[src/rtl/output_channel_buffer_if.sv]
// TIA channel types and the two port bundles used by the output channel buffer:
// the PE-facing output channel and the outgoing req/ack link.

package tia_pkg;
  parameter int unsigned TIA_CHANNEL_BUFFER_FIFO_DEPTH = 4;
  parameter int unsigned PacketWidth = 16;

  typedef logic [PacketWidth-1:0] packet_t;
endpackage

// PE-to-buffer enqueue port. The buffer is the receiver; the PE is the sender.
interface output_channel_if #(
  parameter int unsigned FIFO_DEPTH = tia_pkg::TIA_CHANNEL_BUFFER_FIFO_DEPTH
);
  localparam int unsigned CountWidth = $clog2(FIFO_DEPTH) + 1;

  tia_pkg::packet_t      packet;
  logic                  enqueue;
  logic                  full;
  logic [CountWidth-1:0] count;

  modport receiver (
    input  packet,
    input  enqueue,
    output full,
    output count
  );

  modport sender (
    output packet,
    output enqueue,
    input  full,
    input  count
  );
endinterface

// Point-to-point req/ack link. A transfer completes on an edge where req and ack are both high.
interface link_if;
  tia_pkg::packet_t packet;
  logic             req;
  logic             ack;

  modport sender (
    output packet,
    output req,
    input  ack
  );

  modport receiver (
    input  packet,
    input  req,
    output ack
  );
endinterface

[src/rtl/output_channel_buffer.sv]
// Transmit-side channel buffer: queues packets from the PE and offers the oldest one on the
// outgoing link, popping it only on a completed req/ack transfer.

module output_channel_buffer
  import tia_pkg::*;
#(
  parameter int unsigned FIFO_DEPTH = TIA_CHANNEL_BUFFER_FIFO_DEPTH
) (
  input  logic                      clock,
  input  logic                      reset,
  input  logic                      enable,
  output_channel_if.receiver        output_channel,
  link_if.sender                    link,
  output logic                      overflow,
  output logic                      quiescent
);

  localparam int unsigned PtrWidth   = $clog2(FIFO_DEPTH);
  localparam int unsigned CountWidth = PtrWidth + 1;
  localparam logic [CountWidth-1:0] CountFull = CountWidth'(FIFO_DEPTH);

  // Pointer arithmetic relies on natural wrap, so the depth must be a power of two.
  if (FIFO_DEPTH < 2 || (FIFO_DEPTH & (FIFO_DEPTH - 1)) != 0) begin : g_bad_depth
    $error("output_channel_buffer: FIFO_DEPTH must be a power of two >= 2");
  end

  packet_t               fifo_q [FIFO_DEPTH];
  logic [PtrWidth-1:0]   head_q, head_d;
  logic [PtrWidth-1:0]   tail_q, tail_d;
  logic [CountWidth-1:0] count_q, count_d;
  logic                  overflow_q, overflow_d;

  logic not_empty;
  logic is_full;
  logic req;
  logic acc;
  logic xfer;
  logic reject;

  // Handshake decode; everything is derived from the pre-edge count, so ack never reaches
  // req or full combinationally and a same-cycle pop cannot make room for an enqueue.
  always_comb begin
    not_empty = (count_q != '0);
    is_full   = (count_q == CountFull);
    req       = enable && not_empty;
    acc       = enable && output_channel.enqueue && !is_full;
    reject    = enable && output_channel.enqueue && is_full;
    xfer      = req && link.ack;
  end

  // Output drive.
  always_comb begin
    link.packet          = fifo_q[head_q];
    link.req             = req;
    output_channel.full  = is_full;
    output_channel.count = count_q;
    overflow             = overflow_q;
    quiescent            = !not_empty;
  end

  // Next-state for pointers, occupancy and the sticky overflow flag.
  always_comb begin
    head_d     = head_q;
    tail_d     = tail_q;
    count_d    = count_q;
    overflow_d = overflow_q;

    if (acc) begin
      tail_d = tail_q + PtrWidth'(1);
    end
    if (xfer) begin
      head_d = head_q + PtrWidth'(1);
    end

    case ({acc, xfer})
      2'b10:   count_d = count_q + CountWidth'(1);
      2'b01:   count_d = count_q - CountWidth'(1);
      default: count_d = count_q;
    endcase

    if (reject) begin
      overflow_d = 1'b1;
    end
  end

  // Control state with synchronous reset; disabled cycles hold because acc/xfer are low.
  always_ff @(posedge clock) begin
    if (reset) begin
      head_q     <= '0;
      tail_q     <= '0;
      count_q    <= '0;
      overflow_q <= 1'b0;
    end else begin
      head_q     <= head_d;
      tail_q     <= tail_d;
      count_q    <= count_d;
      overflow_q <= overflow_d;
    end
  end

  // Packet storage is deliberately not reset; only slots between head and tail are meaningful.
  always_ff @(posedge clock) begin
    if (!reset && acc) begin
      fifo_q[tail_q] <= output_channel.packet;
    end
  end

  // Occupancy never exceeds the number of slots.
  a_count_range: assert property (@(posedge clock) disable iff (reset)
    count_q <= CountFull);

  // A stalled offer must not change under the receiver.
  a_stall_stable: assert property (@(posedge clock) disable iff (reset)
    (req && !link.ack) |=> $stable(link.packet));

endmodule

[src/flat_wrapper.sv]
// flat-port wrapper written by rule: the top's interface ports become plain ports
module output_channel_buffer_flat import tia_pkg::*;
#(
  parameter int unsigned FIFO_DEPTH = TIA_CHANNEL_BUFFER_FIFO_DEPTH
)
  (clock, reset, enable, overflow, quiescent, output_channel_packet, output_channel_enqueue, output_channel_full, output_channel_count, link_packet, link_req, link_ack);
  output_channel_if #(.FIFO_DEPTH(FIFO_DEPTH)) output_channel_i ();
  link_if link_i ();
  input  logic clock;
  input  logic reset;
  input  logic enable;
  output logic overflow;
  output logic quiescent;
  input wire logic [$bits(output_channel_i.packet)-1:0] output_channel_packet;
  input wire logic [$bits(output_channel_i.enqueue)-1:0] output_channel_enqueue;
  output wire logic [$bits(output_channel_i.full)-1:0] output_channel_full;
  output wire logic [$bits(output_channel_i.count)-1:0] output_channel_count;
  output wire logic [$bits(link_i.packet)-1:0] link_packet;
  output wire logic [$bits(link_i.req)-1:0] link_req;
  input wire logic [$bits(link_i.ack)-1:0] link_ack;
  assign output_channel_i.packet = output_channel_packet;
  assign output_channel_i.enqueue = output_channel_enqueue;
  assign output_channel_full = output_channel_i.full;
  assign output_channel_count = output_channel_i.count;
  assign link_packet = link_i.packet;
  assign link_req = link_i.req;
  assign link_i.ack = link_ack;
  output_channel_buffer #(.FIFO_DEPTH(FIFO_DEPTH)) u_core (.clock(clock), .reset(reset), .enable(enable), .output_channel(output_channel_i), .link(link_i), .overflow(overflow), .quiescent(quiescent));
endmodule
[config.mk]
export PLATFORM = ihp-sg13g2
export DESIGN_NAME = output_channel_buffer_flat
export DESIGN_NICKNAME = d
export VERILOG_FILES = /design/src/rtl/output_channel_buffer_if.sv /design/src/rtl/output_channel_buffer.sv /design/src/flat_wrapper.sv
export SDC_FILE = /design/constraint.sdc
export NUM_CORES = 1
export LEC_CHECK = 0
export BUFFER_PORTS_ARGS = -buffer_cell sg13g2_buf_1
export CORE_ASPECT_RATIO = 1.2
export CORE_MARGIN = 35
export CORE_UTILIZATION = 35
export CTS_CLUSTER_DIAMETER = 200
export DETAILED_ROUTE_END_ITERATION = 10
export GPL_ROUTABILITY_DRIVEN = 1
export GPL_TIMING_DRIVEN = 0
export PLACE_DENSITY_LB_ADDON = 0.2
export SKIP_LAST_GASP = 1
export SYNTH_ARGS = -nofsm -noshare
export SYNTH_HDL_FRONTEND = slang
export SYNTH_SLANG_ARGS = --single-unit
[constraint.sdc]
create_clock -name clock -period 3.7 [get_ports clock]
set_input_delay 0.555 -clock clock [delete_from_list [all_inputs] [get_ports clock]]
set_output_delay 0.555 -clock clock [all_outputs]
set_load 0.03 [all_outputs]
[ihp-sg13g2_excerpts/config.mk]
# Some lines of ihp-sg13g2/config.mk
# A value set with ?= is a default, which the design's own settings replace.
export DONT_USE_CELLS += \
sg13g2_lgcp_1 \
sg13g2_sighold \
sg13g2_slgcp_1 \
sg13g2_dfrbp_2
export IO_PLACER_V ?= Metal2
export IO_PLACER_H ?= Metal3
export MIN_ROUTING_LAYER    ?= Metal2
export MAX_ROUTING_LAYER    ?= Metal5
[ihp-sg13g2_excerpts/tech.lef]
# Some lines of ihp-sg13g2/lef/sg13g2_tech.lef
LAYER Metal2
  TYPE ROUTING ;
  DIRECTION VERTICAL ;
  PITCH 0.48 ;
  WIDTH 0.20 ;
END Metal2
LAYER Metal3
  TYPE ROUTING ;
  DIRECTION HORIZONTAL ;
  PITCH 0.42 ;
  WIDTH 0.20 ;
END Metal3
LAYER Metal4
  TYPE ROUTING ;
  DIRECTION VERTICAL ;
  PITCH 0.48 ;
  WIDTH 0.20 ;
END Metal4
LAYER Metal5
  TYPE ROUTING ;
  DIRECTION HORIZONTAL ;
  PITCH 0.42 ;
  WIDTH 0.20 ;
END Metal5
# Some lines of ihp-sg13g2/lef/sg13g2_stdcell.lef
SITE CoreSite
  CLASS CORE ;
  SIZE 0.48 BY 3.78 ;
END CoreSite
[ihp-sg13g2_excerpts/setRC.tcl]
# Some lines of ihp-sg13g2/setRC.tcl
# Resistance in kohm and capacitance in pF, per um of wire. Final timing uses extracted values instead.
set_layer_rc -layer Metal2 -resistance 2.53519E-03 -capacitance 1.69121E-04
set_layer_rc -layer Metal3 -resistance 1.54329E-03 -capacitance 1.82832E-04
set_layer_rc -layer Metal4 -resistance 6.31424E-04 -capacitance 1.66454E-04
set_layer_rc -layer Metal5 -resistance 6.84051E-04 -capacitance 8.57431E-05
set_wire_rc -signal -resistance 2.07259E-03 -capacitance 1.73072E-04
set_wire_rc -clock -resistance 2.48603E-03 -capacitance 1.44812E-04
[ihp-sg13g2_excerpts/cells.lib]
/* An excerpt, not the whole library; the values are those that the flow read. It holds, for a
   selection of cell families, the type with the most instances after synthesis. Some cells of the
   worst setup path after synthesis are included. Delay tables are given for some arcs of that path,
   cut to the rows and columns near its slews and loads. Everything else is left out. */
/* ihp-sg13g2/lib/sg13g2_stdcell_typ_1p20V_25C.lib */
library (sg13g2_stdcell_typ_1p20V_25C) {
  delay_model : table_lookup;
  capacitive_load_unit (1,pf);
  leakage_power_unit : "1pW";
  time_unit : "1ns";
  voltage_unit : "1V";
  input_threshold_pct_fall : 50;
  input_threshold_pct_rise : 50;
  nom_temperature : 25;
  nom_voltage : 1.2;
  output_threshold_pct_fall : 50;
  output_threshold_pct_rise : 50;
  slew_lower_threshold_pct_fall : 20;
  slew_lower_threshold_pct_rise : 20;
  slew_upper_threshold_pct_fall : 80;
  slew_upper_threshold_pct_rise : 80;
  operating_conditions (sg13g2_stdcell_typ_1p20V_25C) {
    process : 1;
    temperature : 25;
    voltage : 1.2;
  }
  lu_table_template (TIMING_DELAY_7x7ds1) {
    variable_1 : input_net_transition;
    variable_2 : total_output_net_capacitance;
  }
  cell (sg13g2_buf_2) {
    area : 9.072;
    cell_leakage_power : 181.545;
    pin (X) {
      direction : "output";
      function : "A";
      max_capacitance : 0.6;
    }
    pin (A) {
      direction : "input";
      capacitance : 0.00261926;
    }
  }
  cell (sg13g2_dfrbpq_1) {
    area : 48.9888;
    cell_leakage_power : 510.516;
    pin (Q) {
      direction : "output";
      function : "IQ";
      max_capacitance : 0.3;
      timing () {
        related_pin : "CLK";
        timing_sense : non_unate;
        timing_type : rising_edge;
        cell_fall (TIMING_DELAY_7x7ds1) {
          index_1 ("0.0186, 0.0966");
          index_2 ("0.039, 0.0648, 0.108");
          values ( \
            "0.243731, 0.300859, 0.396453", \
            "0.281603, 0.338701, 0.434144" \
          );
        }
      }
    }
    pin (CLK) {
      direction : "input";
      capacitance : 0.00276968;
    }
    pin (D) {
      direction : "input";
      capacitance : 0.00141962;
    }
    pin (RESET_B) {
      direction : "input";
      capacitance : 0.00508666;
    }
    ff (IQ,IQN) {
      clear : "RESET_B'";
      clocked_on : "CLK";
      next_state : "D";
    }
  }
  cell (sg13g2_mux2_1) {
    area : 18.144;
    cell_leakage_power : 246.339;
    pin (X) {
      direction : "output";
      function : "(!S*A0)+(S*A1)";
      max_capacitance : 0.3;
    }
    pin (A0) {
      direction : "input";
      capacitance : 0.00278055;
    }
    pin (A1) {
      direction : "input";
      capacitance : 0.00288461;
    }
    pin (S) {
      direction : "input";
      capacitance : 0.00505031;
    }
  }
  cell (sg13g2_nor2_1) {
    area : 7.2576;
    cell_leakage_power : 82.9235;
    pin (Y) {
      direction : "output";
      function : "!(A+B)";
      max_capacitance : 0.3;
    }
    pin (A) {
      direction : "input";
      capacitance : 0.00304068;
    }
    pin (B) {
      direction : "input";
      capacitance : 0.00291906;
    }
  }
  cell (sg13g2_nor2b_1) {
    area : 9.072;
    pin (Y) {
      direction : "output";
      function : "!(A+!B_N)";
      max_capacitance : 0.3;
      timing () {
        related_pin : "A";
        timing_sense : negative_unate;
        timing_type : combinational;
        cell_fall (TIMING_DELAY_7x7ds1) {
          index_1 ("0.3294, 0.6408");
          index_2 ("0.0234, 0.039, 0.0648");
          values ( \
            "0.205549, 0.262289, 0.339516", \
            "0.280762, 0.358065, 0.460062" \
          );
        }
      }
    }
    pin (A) {
      direction : "input";
      capacitance : 0.00292348;
    }
    pin (B_N) {
      direction : "input";
      capacitance : 0.00226593;
    }
  }
  cell (sg13g2_nor3_1) {
    area : 9.072;
    pin (Y) {
      direction : "output";
      function : "!(A+B+C)";
      max_capacitance : 0.3;
      timing () {
        related_pin : "B";
        timing_sense : negative_unate;
        timing_type : combinational;
        cell_rise (TIMING_DELAY_7x7ds1) {
          index_1 ("0.0186, 0.0966, 0.174, 0.3294");
          index_2 ("0.039, 0.0648");
          values ( \
            "0.406929, 0.632144", \
            "0.436026, 0.66196", \
            "0.462346, 0.688677", \
            "0.51581, 0.743072" \
          );
        }
      }
    }
    pin (A) {
      direction : "input";
      capacitance : 0.00301098;
    }
    pin (B) {
      direction : "input";
      capacitance : 0.00302226;
    }
    pin (C) {
      direction : "input";
      capacitance : 0.00289876;
    }
  }
  cell (sg13g2_o21ai_1) {
    area : 9.072;
    cell_leakage_power : 126.64;
    pin (Y) {
      direction : "output";
      function : "!((A1+A2)*B1)";
      max_capacitance : 0.3;
    }
    pin (A1) {
      direction : "input";
      capacitance : 0.00337155;
    }
    pin (A2) {
      direction : "input";
      capacitance : 0.0033406;
    }
    pin (B1) {
      direction : "input";
      capacitance : 0.00320963;
    }
  }
}
# Use of the excerpt's cells after synthesis
synth_cells_by_type:
  columns: ["lib_cell", "n", "total_area_um2"]
  rows:
  - ["dfrbpq_1", 74, 3625.2]
  - ["mux2_1", 60, 1088.6]
  - ["nor2_1", 11, 79.8]
  - ["o21ai_1", 5, 45.4]
  - ["buf_2", 4, 36.3]
  - ["nor3_1", 3, 27.2]
  - ["nor2b_1", 1, 9.1]
  - ["types not in the excerpt (20)", 56, 1143.1]
  - ["total", 214, 6054.7]

# Worst setup path after synthesis, arc by arc
# No wires, ideal clock.
synth_path_start:
  path_kind: "register to output"
  launch_clock_arrival_ns: 0.0000
synth_arcs:
  columns: ["lib_cell", "arc", "edge_in_out", "input_transition_ns", "load_pF", "arc_delay_ns", "out_arrival_ns"]
  rows:
  - ["dfrbpq_1", "CLK to Q", "rise to fall", 0.0000, 0.0536, 0.2672, 0.2672]
  - ["nor3_1", "B to Y", "fall to rise", 0.1688, 0.0390, 0.4608, 0.7279]
  - ["nor2b_1", "A to Y", "rise to fall", 0.5127, 0.0300, 0.2790, 1.0069]
synth_capture:
  t_arrival_ns: 1.0069
  required_ns: 3.1450
  path_slack_ns: 2.1381

==> summary.md <==
| Metric | Value |
|---|---|
| Register area share after synthesis | 59.9% |
| Worst rel slew slack | 75.8% |
| Clock tree from TritonCTS | done |
| Total via count in the routed design | 1965 |
| Fraction of final layout cells with drive strength greater than 1 | 10.5% |
| Antenna violations before repair | 0 |
| Sequential standard cell area | 3630 um^2 |
| Remaining DRCs | 0 |
| Number of distinct library cell variants in the gate-level netlist after synthesis | 27 |
| Hold bufs inserted after CTS | 0 |
| Maximum clock frequency | 449 MHz |
| Ant diodes | 0 |
| CTS Buf Count | 17 |
| Top layer reached by signal wires | Metal4 |
| Most instantiated flip-flop cell in the synthesis netlist | sg13g2_dfrbpq_1 |
| Final setup vio count | 0 |
| Count of clock tree sinks | 74 |
| Status | finished with violations |
| Launching element type of the critical path | flip-flop |
| Height of the die | 214 um |
| Initial DRT Pass Iterations | 4 |
| Pin count of the biggest net entering global routing | 17 |
| Final clock skew | 0.00406 ns |
| Yosys warnings | 1 |
| Hold crit path type | flip-flop to flip-flop |
| Worst-path clk slew | 0.03 ns |
| Post-synthesis to final-layout area growth | 27.9% |
| Hold Crit Depth | 2 |
| Bufs on Longest Clock Path | 2 |
| Number of storage elements in the synthesis netlist | 74 |
| # IOs | 44 |
| Total grt overflow | 0 |
| DR WL/cell | 29.3 um |
| Die area | 40700 um^2 |
| Per-cell via count in the routed design | 5.43 |
| Num tapcells | 0 |
| Sum of routed wire segments on Metal2 | 5700 um |
| HPWL reported at the end of detailed placement | 8100 um |
| Initial core utilization | 36.1% |
| All-layer global routing usage | 3.67% |
| Instance count of the mapped netlist | 214 |
| Post-CTS resize count | 0 |
| Worst path required time | 3.14 ns |
| Global-route wire length before repair | 16200 um |
| Port buffer count | 43 |
| Final net count | 379 |
| Summed negative setup slack over all endpoints | 0 ns |
| Number of filler instances in the final layout | 954 |
| Least-Margin Pin Slew | 0.606 ns |
| Floorplan Core Area | 16800 um^2 |
| Peak supply drop | 0.00475 V |
| Pins over their fanout limit | 1 |
| Worst Reg-to-Reg Cells | 7 |
| Detail Route Metal3 WL | 4840 um |
| Post-CTS Setup Inserts | 0 |
| Post-Syn Area per Cell | 28.3 um^2 |
| Total detailed-routing wirelength | 10600 um |
| Max cap viols | 0 |
| Die width | 190 um |
| Metal4 wire length | 50 um |
| Failing checks | max-fanout violations |
| Number of pins with negative max-slew slack in the final report | 0 |
| Maximum fanout along the worst path | 8 |
| Startpoint-to-endpoint class of the critical path | flip-flop to primary output |
| Number of DRC markers after the initial detailed-route iteration | 64 |
| Antenna Nets Post-Route | 0 |
| Min Clock Period, post-route | 2.22 ns |
| Number of H-tree levels | 4 |
| Worst-Skew Late Latency | 0.29 ns |
| Hold Slack | 0.285 ns |
| Signal arrival time at the worst endpoint | 1.67 ns |
| Vias in the first global route | 2318 |
| Area taken by multi-input logic gates | 2260 um^2 |
| Count of endpoints failing hold in the final timing report | 0 |
| Worst Setup End Kind | primary output |
| Final RePlAce weighted congestion | 0.495 |
| Number of cell rows | 37 |
| Pwr Density | 315 nW/um^2 |
| Total standard cell area after synthesis | 6050 um^2 |
| Root cell of the clock tree | sg13g2_buf_8 |
| Static leakage | 0.617 uW |
| Crit share post-route | 60.1% |
| Setup repair after global routing missed its margin | no |
cells in the mapped netlist, types with 3 or more instances:
| library cell | number | area share (%) |
|---|---|---|
| sg13g2_mux2_1 | 60 | 18 |
| sg13g2_dfrbpq_1 | 74 | 60 |
| sg13g2_a21oi_1 | 3 | 0.45 |
| sg13g2_nor3_1 | 3 | 0.45 |
| sg13g2_nor2_1 | 11 | 1.3 |
| sg13g2_nand2_1 | 3 | 0.36 |
| sg13g2_mux4_1 | 16 | 10 |
| sg13g2_buf_8 | 3 | 1.2 |
| sg13g2_o21ai_1 | 5 | 0.75 |
| sg13g2_xnor2_1 | 3 | 0.72 |
| sg13g2_inv_1 | 3 | 0.27 |
| sg13g2_buf_2 | 4 | 0.60 |
| sg13g2_mux2_2 | 7 | 2.3 |
stage by stage:
stage | setup slack [ns] | std cells | total power, uW | cell area [um^2] | util, %
floorplan | 2.14 | 287 | 1460 | 6580 | -
global placement | 1.76 | 330 | 1530 | 6900 | 41.1
detailed placement | 1.43 | 339 | 1530 | 6960 | 41.5
CTS | 1.41 | 362 | 2460 | 7740 | 46.1
global route | 1.35 | 362 | 2510 | 7740 | 46.1
finish | 1.48 | 362 | 2440 | 7740 | 46.1
layer usage:
layer | GRT usage (%) | vias to the layer above
Metal2 | 8.70 | 877
Metal1 | - | 1082
Metal3 | 6.24 | 6
Metal4 | 0 | 0
Metal5 | 0 | -
where the power goes:
group,total [uW],internal (uW),switching (uW)
clock network,918,650,267
logic,236,124,112
registers,1280,1240,38.7
layout make-up:
type                       instances  area share, %
sequential                        74           46.8
timing repair buffer              52           4.87
clock buffer                      17           9.68
multi-input combinational        125           29.1
clock inverter                     6          0.422
inverter                           3          0.211
buffer                            11           1.94
tie                               74           6.94
state kept, by name (all words and copies together) (netlist names), named ones only:
register,count
u_core.fifo_q,64
u_core.output_channel.count,3
u_core.head_q,2
u_core.overflow,1
u_core.tail_q,2
path summary, 6_finish.rpt:
kind	from	to	slack (ns)
worst max-delay path	flip-flop	link_packet[1]	1.48
worst min-delay path	u_core.overflow	u_core.overflow	0.28
worst max register to register	u_core.output_channel.count[0]	u_core.fifo_q[0][12]	1.80
worst min register to register	u_core.overflow	u_core.overflow	0.28
cell families after synthesis:
logic type / after synthesis / synth area share, %
mux: 83 / 30.4
flops: 74 / 59.9
simple gates: 31 / 4.97
buf+inv: 14 / 2.76
compound gates: 8 / 1.20
xor+xnor: 3 / 0.719
other cells: 1 / 0.120
cell usage in the layout (no fill, tap or decap):
| master | n |
|---|---|
| sg13g2_dfrbpq_1 | 74 |
| sg13g2_tiehi | 74 |
| sg13g2_mux2_1 | 60 |
| sg13g2_buf_1 | 54 |
| sg13g2_mux4_1 | 16 |
| sg13g2_buf_16 | 16 |
| sg13g2_nor2_1 | 11 |
| sg13g2_inv_1 | 9 |
| sg13g2_mux2_2 | 7 |
| sg13g2_o21ai_1 | 5 |
| sg13g2_buf_2 | 4 |
| sg13g2_buf_8 | 4 |
| sg13g2_nor3_1 | 3 |
| sg13g2_nand2_1 | 3 |
| sg13g2_a21oi_1 | 3 |
| sg13g2_xnor2_1 | 3 |
| sg13g2_buf_4 | 2 |
| sg13g2_nor4_2 | 2 |
| sg13g2_nand4_1 | 2 |
| sg13g2_and2_1 | 2 |
| sg13g2_nand2b_2 | 1 |
| sg13g2_nor2_2 | 1 |
| sg13g2_nor2b_1 | 1 |
| sg13g2_nand3_1 | 1 |
| sg13g2_nand2b_1 | 1 |
| sg13g2_nand3b_1 | 1 |
| sg13g2_and3_1 | 1 |
| sg13g2_or2_2 | 1 |
worst max-delay path: stages, from the launching register on:
cell and delay, ns:
sg13g2_dfrbpq_1 0.17, sg13g2_buf_2 0.19, sg13g2_buf_2 0.17, sg13g2_buf_1 0.37, sg13g2_mux4_1 0.33, sg13g2_buf_1 0.15
(Power assumes the default switching activity.)
